==> src/rtl/prco_lmem_pipe.sv <==
// PRCO local-memory pipeline stage: one synchronous read or byte-masked write
// per accepted operation, a registered read result, and a range fault flag.
// The stage sits between execute and writeback and uses the core's
// valid/stall/ce handshake. The output registers hold while downstream stalls.
module prco_lmem_pipe #(
   parameter int P_DATA_W    = 16,
   parameter int P_ADDR_W    = 8,
   parameter int P_DEPTH     = 256,
   parameter int P_INIT_ZERO = 1
) (
   input  logic                  i_clk,
   input  logic                  i_reset,
   input  logic                  i_p_cp,
   input  logic                  i_p_valid,
   input  logic                  i_p_stalled,
   output logic                  q_p_stalled,
   output logic                  q_p_ce,
   output logic                  q_p_valid,
   input  logic                  i_mem_we,
   input  logic [P_DATA_W/8-1:0] i_mem_be,
   input  logic [P_ADDR_W-1:0]   i_mem_addr,
   input  logic [P_DATA_W-1:0]   i_mem_dina,
   output logic [P_DATA_W-1:0]   q_mem_douta,
   output logic                  q_fault
);

   localparam int LP_NB = P_DATA_W / 8;
   // P_DEPTH <= 2**P_ADDR_W, so one extra bit is enough to hold it.
   localparam logic [P_ADDR_W:0]   LP_DEPTH = (P_ADDR_W + 1)'(P_DEPTH);
   localparam logic [P_DATA_W-1:0] LP_INIT  = (P_INIT_ZERO != 0) ? '0 : 'x;

   // Power-up contents only; reset never touches the array.
   logic [P_DATA_W-1:0] mem_q [P_DEPTH] = '{default: LP_INIT};

   logic                valid_q, valid_d;
   logic                fault_q, fault_d;
   logic [P_DATA_W-1:0] douta_q, douta_d;
   logic                in_range;
   logic [P_DATA_W-1:0] rd_data;

   assign q_p_stalled = valid_q & i_p_stalled;
   assign q_p_ce      = i_p_valid & ~q_p_stalled & ~i_p_cp & ~i_reset;
   assign in_range    = ({1'b0, i_mem_addr} < LP_DEPTH);
   // The index is guarded so that an out-of-range address never reads the array.
   assign rd_data     = in_range ? mem_q[i_mem_addr] : '0;

   assign q_p_valid   = valid_q;
   assign q_fault     = fault_q;
   assign q_mem_douta = douta_q;

   // Next-state for the output registers: reset/flush > accept > stall hold > drain
   always_comb begin
      valid_d = valid_q;
      fault_d = fault_q;
      douta_d = douta_q;
      if (i_reset || i_p_cp) begin
         valid_d = 1'b0;
         fault_d = 1'b0;
         douta_d = '0;
      end else if (q_p_ce) begin
         valid_d = 1'b1;
         fault_d = ~in_range;
         douta_d = rd_data;
      end else if (q_p_stalled) begin
         valid_d = valid_q;
      end else begin
         valid_d = 1'b0;
      end
   end

   // Output registers; the synchronous reset is folded into the next-state logic
   always_ff @(posedge i_clk) begin
      valid_q <= valid_d;
      fault_q <= fault_d;
      douta_q <= douta_d;
   end

   // Byte-masked write. The read above sees the old word (read-first), and
   // an out-of-range write is silently dropped.
   always_ff @(posedge i_clk) begin
      if (q_p_ce && i_mem_we && in_range) begin
         for (int k = 0; k < LP_NB; k++) begin
            if (i_mem_be[k]) begin
               mem_q[i_mem_addr][8*k +: 8] <= i_mem_dina[8*k +: 8];
            end
         end
      end
   end

endmodule

==> config.mk <==
export PLATFORM = ihp-sg13g2
export DESIGN_NAME = prco_lmem_pipe
export DESIGN_NICKNAME = d
export VERILOG_FILES = /design/src/rtl/prco_lmem_pipe.sv
export SDC_FILE = /design/constraint.sdc
export NUM_CORES = 2
export LEC_CHECK = 0
export BUFFER_PORTS_ARGS = -buffer_cell sg13g2_buf_4
export CORE_MARGIN = 22
export CORE_UTILIZATION = 60
export CTS_BUF_LIST = sg13g2_buf_4 sg13g2_buf_8
export DETAILED_ROUTE_END_ITERATION = 10
export PLACE_DENSITY_LB_ADDON = 0.3
export RECOVER_POWER = 50
export SLEW_MARGIN = 20
export SYNTH_ARGS = -nofsm -noshare
export SYNTH_HDL_FRONTEND = slang
export SYNTH_SLANG_ARGS = --single-unit
==> constraint.sdc <==
create_clock -name i_clk -period 1.9 [get_ports i_clk]
set_input_delay 0.19 -clock i_clk [delete_from_list [all_inputs] [get_ports i_clk]]
set_output_delay 0.19 -clock i_clk [all_outputs]
set_load 0.01 [all_outputs]
==> results <==
- The clock slew at the register clock pins of the worst setup and hold paths is 0.04 ns.
- Routability-driven placement finished with a final weighted congestion of a little under 0.6.
- The post-synthesis sequential element count is approximately 4100.
- The max-slew headroom at the worst pin is approximately 73%.
- The reg-to-reg setup timing slack is 0.06 ns.
- The library cells used most frequently in the layout, excluding fill and tap cells, are sg13g2_mux2_1 (4153), sg13g2_tiehi (4113), sg13g2_dfrbpq_1 (4112), sg13g2_buf_8 (1599), sg13g2_buf_1 (1244).
- The initial antenna violation count is 11.
- The count of unique library cells instantiated by Yosys is 39.
- The remaining antenna violation count after routing is 0.
- The path category of the worst min-delay check is in -> reg.
- In this run the worst path has a maximum fanout of 8.
- The area of the die is about 0.66 mm2.
- The power per cell area is slightly above 400 mW/mm2.
- The total CTS buffers is around 710.
- The number of global-route vias before repair came to 128347.
- The run finished, with violations left.
- The fill cell instance count of the final layout is approximately 23000.
- The die is a little over 800 um tall.
- The area share of the leading cell type in the synthesized netlist is a little under three fifths.
- The cell type group with the largest total delay on the critical path is buffers and inverters.
- Summed over all layers, the global routing overflow is 0.
- Setup repair after global routing could not meet its margin everywhere.
- Of the available clock period, the critical path in the final layout requires 104.6%.
- The utilization after layout is 72.32%.
- The final layout contains 19224 nets.
- The post-synthesis share of cell area spent on xor and xnor gates is 0%.
- The portion of synthesized area spent on multiplexers is between 30% and 40%.
- By area, the combinational part of the netlist is dominated by multiplexers.
- The fraction of power consumed by the clock network is approximately 28%.
- The pin count of the biggest net entering global routing is 17.
- The post-synthesis instance area is ~0.35 mm2.
- The hold violation count in the final report was 0.
- The maximum buffer depth of the clock tree is 5.
- The reported net switching power is between 20 and 30 mW.
- The peak per-stage delay on the critical path is 0.31 ns.
- The flow inserted 0 tap cells.
- For this design the top-level I/O count stands at 52.
- The highest attainable clock frequency is slightly above 500 MHz.
- The sequential fraction of the synthesis area is 56.91%.
- By area the synthesized netlist is led by sg13g2_dfrbpq_1 (57%), sg13g2_mux2_1 (21%), sg13g2_mux4_1 (11%).
- The number of design-rule violations left by the first detailed-router iteration is 8467.
- The area occupied by multi-input gates is approximately 0.13 mm2.
- The worst setup path is captured at a flip-flop.
- The sum of buffers and inverters on the critical path is 8.
- Setup violations remaining at the end of the flow were counted as 1.
- The post-synthesis area per instance is approximately 28 um2.
- Synthesis produced 12673 cells.
- The leading cell type in the layout, fill and taps excluded is sg13g2_mux2_1.
- The primary flip-flop cell chosen by synthesis mapping is sg13g2_dfrbpq_1.
- Dividing the detail-routed via count by the number of cells gives around 6.4.
- Summed over all cells, the static leakage comes to 13530 nW.
- The synthesized netlist devotes under 10% of its cell area to simple gates.
- The cell with the most instances on the worst path is sg13g2_buf_8.
- The post-DP HPWL is 666700 um.
- The Yosys warning count is 1.
- For this block, the via count after detailed routing is 122620.
- The worst-case IR drop observed on VDD is roughly 14 mV.
- The first-pass GRT wire length is 1170000 um.
- For this configuration, the core starts out at a cell density of approximately three fifths.
- CTS built an H-tree with a depth of 7.
- In the post-route analysis, the smallest setup slack over all paths is -0.08652 ns.
- The average wire per cell in the routed design is 44.13 um.
- The row count is 203.
- The final reports fail on max-fanout violations, negative setup slack.
- TritonCTS built the clock tree.
- The net switching share of the total power is 15.48%.
- The sequential cell area is around 0.20 mm2.
- The number of max-fanout violations in the final report is 5.
- The internal cell power is approximately 150 mW.
- The relative contribution of combinational cells to total power is approximately 4.8%.
- The sort of element at the start of the critical path is an input port.
- The critical path is of the in -> reg type.
- The number of iterations in the first detailed-routing pass is 5.
- On the final layout, the worst clock skew is 0.01798 ns.
- Measured along the x axis, the die boundary spans 812.2 um.
- The detailed-route DRC error count is 0.
- The core region is approximately 0.6 mm2.
- The clock network latency to the later pin of the worst-skew pair is 0.64 ns.
- The count of buffers from port buffering is 50.
- The tightest hold path in the finished design has a slack of 0.2088 ns.
- The data arrival time at the worst-slack endpoint is 2.49 ns.
- The signal on the critical path passes through buf_4 -> buf_8 -> buf_8 -> buf_8 -> buf_1 -> buf_16 -> mux4_1 -> a22oi_1 -> a21oi_1 -> buf_2 -> nor4_1 -> buf_2 -> nor2_1 -> nor2b_1 -> a22oi_1.
- The total clock sinks is slightly above 4000.
- The number of slew-limit violations in the final report is 0.
- The sum of negative setup slack is -0.08652 ns.
- The total routed wirelength is about 850000 um.
- The fraction of final layout cells sized beyond drive strength 1 is around 16%.
- The share of total power in sequential cells is roughly 67%.
- The critical-path cell with the highest stage delay is sg13g2_buf_1.
- The overall global routing resource usage is 16.05%.
- The area growth from synthesis to layout is 20.36%.
- The shortest clock period the worst path allows after layout is 1.987 ns.
- The required arrival time at the worst endpoint is between 2 and 2.5 ns.
- The largest total area in the synthesized netlist belongs to sg13g2_dfrbpq_1.
- The max capacitance violation total is 0.
- The root buffer cell chosen for the clock tree is sg13g2_buf_8.
- The post-synthesis compound-gate area fraction is roughly 1.7%.
- At the pin with the least slew margin, the transition time is between 0.6 and 0.7 ns.
[power by group through the flow]
| stage | logic, mW | registers (mW) | clock network (mW) |
|---|---|---|---|
| final | 8.51 | 118 | 50.3 |
| after CTS | 8.18 | 118 | 49.8 |
| after detailed placement | 8.11 | 119 | 0 |
| after global routing | 8.92 | 118 | 52.9 |
| after floorplan | 5.29 | 119 | 0 |
| after global placement | 8.06 | 119 | 0 |
[per-layer routing]
metal | GRT usage (%) | up-vias | wire (um)
Metal5 | 0.3067 | - | 6018
Metal4 | 1.387 | 288 | 45400
Metal3 | 27.67 | 4063 | 397500
Metal2 | 35.56 | 58363 | 398600
Metal1 | - | 59906 | -
[sequential cells by signal, summed over array words and instances (netlist names)]
name,cells
q_mem_douta,16
q_p_valid,1
mem_q,4096
[worst register-to-register path: stages, from the launching register on]
cell and delay, ns:
sg13g2_dfrbpq_2 0.19, sg13g2_nand2_2 0.03, sg13g2_nand3_1 0.10, sg13g2_buf_8 0.13, sg13g2_buf_16 0.10, sg13g2_buf_2 0.14
sg13g2_buf_2 0.21, sg13g2_a21oi_1 0.12, sg13g2_nand3_1 0.20, sg13g2_nor4_1 0.19, sg13g2_buf_2 0.13, sg13g2_a21oi_1 0.07
sg13g2_a21o_1 0.11
[worst paths after layout]
kind                               startpoint              end  cells after the start
worst max-delay path            i_mem_addr[1]  q_mem_douta[11]                     15
worst min-delay path            i_mem_addr[2]   q_mem_douta[4]                      5
worst max register to register      q_p_valid  q_mem_douta[14]                     12
worst min register to register  mem_q[48][12]    mem_q[48][12]                      1
[what timing repair did]
| action | CTS | global route |
|---|---|---|
| setup buffers | 15 | 21 |
| pin swaps | 13 | 30 |
| gates resized for setup | 106 | 188 |
| hold endpoints to repair | 900 | 18 |
| hold buffers | 22 | 6 |
| setup endpoints to repair | 3091 | 3517 |
[cell families after synthesis]
family	after synthesis
multiplexers	5163
other	2
AND/OR/NAND/NOR	1258
AO/OA/AOI/OAI	565
buffers and inverters	1572
flip-flops	4113
[stage by stage]
step / instance area (um2) / cells / worst slack [ns] / power, mW
floorplan: 383900 / 16785 / 0.3777 / 124.2
global placement: 406600 / 18414 / -0.6593 / 127.0
detailed placement: 406600 / 18415 / -0.6860 / 127.1
CTS: 424700 / 19169 / -0.05278 / 175.8
global route: 426100 / 19197 / -0.1280 / 179.5
finish: 426200 / 19207 / -0.08652 / 176.6
[cell type report]
class | count | area share [%]
antenna | 11 | 0.01405
multi-input combinational | 6986 | 30.98
tie | 4114 | 7.006
timing repair buffer | 3255 | 10.74
clock buffer | 715 | 3.957
inverter | 10 | 0.01660
sequential | 4113 | 47.28
clock inverter | 3 | 0.005535
[cells in the mapped netlist, types with 5 or more instances]
| cell type | n |
|---|---|
| sg13g2_or2_1 | 33 |
| sg13g2_and4_1 | 20 |
| sg13g2_nor3_1 | 68 |
| sg13g2_a21oi_1 | 95 |
| sg13g2_mux4_1 | 1010 |
| sg13g2_nand3_1 | 127 |
| sg13g2_nand2_2 | 5 |
| sg13g2_nand4_1 | 55 |
| sg13g2_a21o_1 | 24 |
| sg13g2_and3_1 | 11 |
| sg13g2_or4_1 | 7 |
| sg13g2_nand2b_1 | 56 |
| sg13g2_nor2_1 | 278 |
| sg13g2_dfrbpq_1 | 4113 |
| sg13g2_a221oi_1 | 40 |
| sg13g2_o21ai_1 | 92 |
| sg13g2_nor4_2 | 5 |
| sg13g2_nand3b_1 | 7 |
| sg13g2_nor2b_1 | 20 |
| sg13g2_buf_8 | 340 |
| sg13g2_buf_4 | 485 |
| sg13g2_nor3_2 | 9 |
| sg13g2_inv_1 | 7 |
| sg13g2_mux2_1 | 4153 |
| sg13g2_a22oi_1 | 314 |
| sg13g2_and2_1 | 24 |
| sg13g2_buf_1 | 495 |
| sg13g2_nor2_2 | 307 |
| sg13g2_nor4_1 | 42 |
| sg13g2_buf_2 | 238 |
| sg13g2_nand2_1 | 178 |
Note: power is estimated with default switching activity, not from simulation.
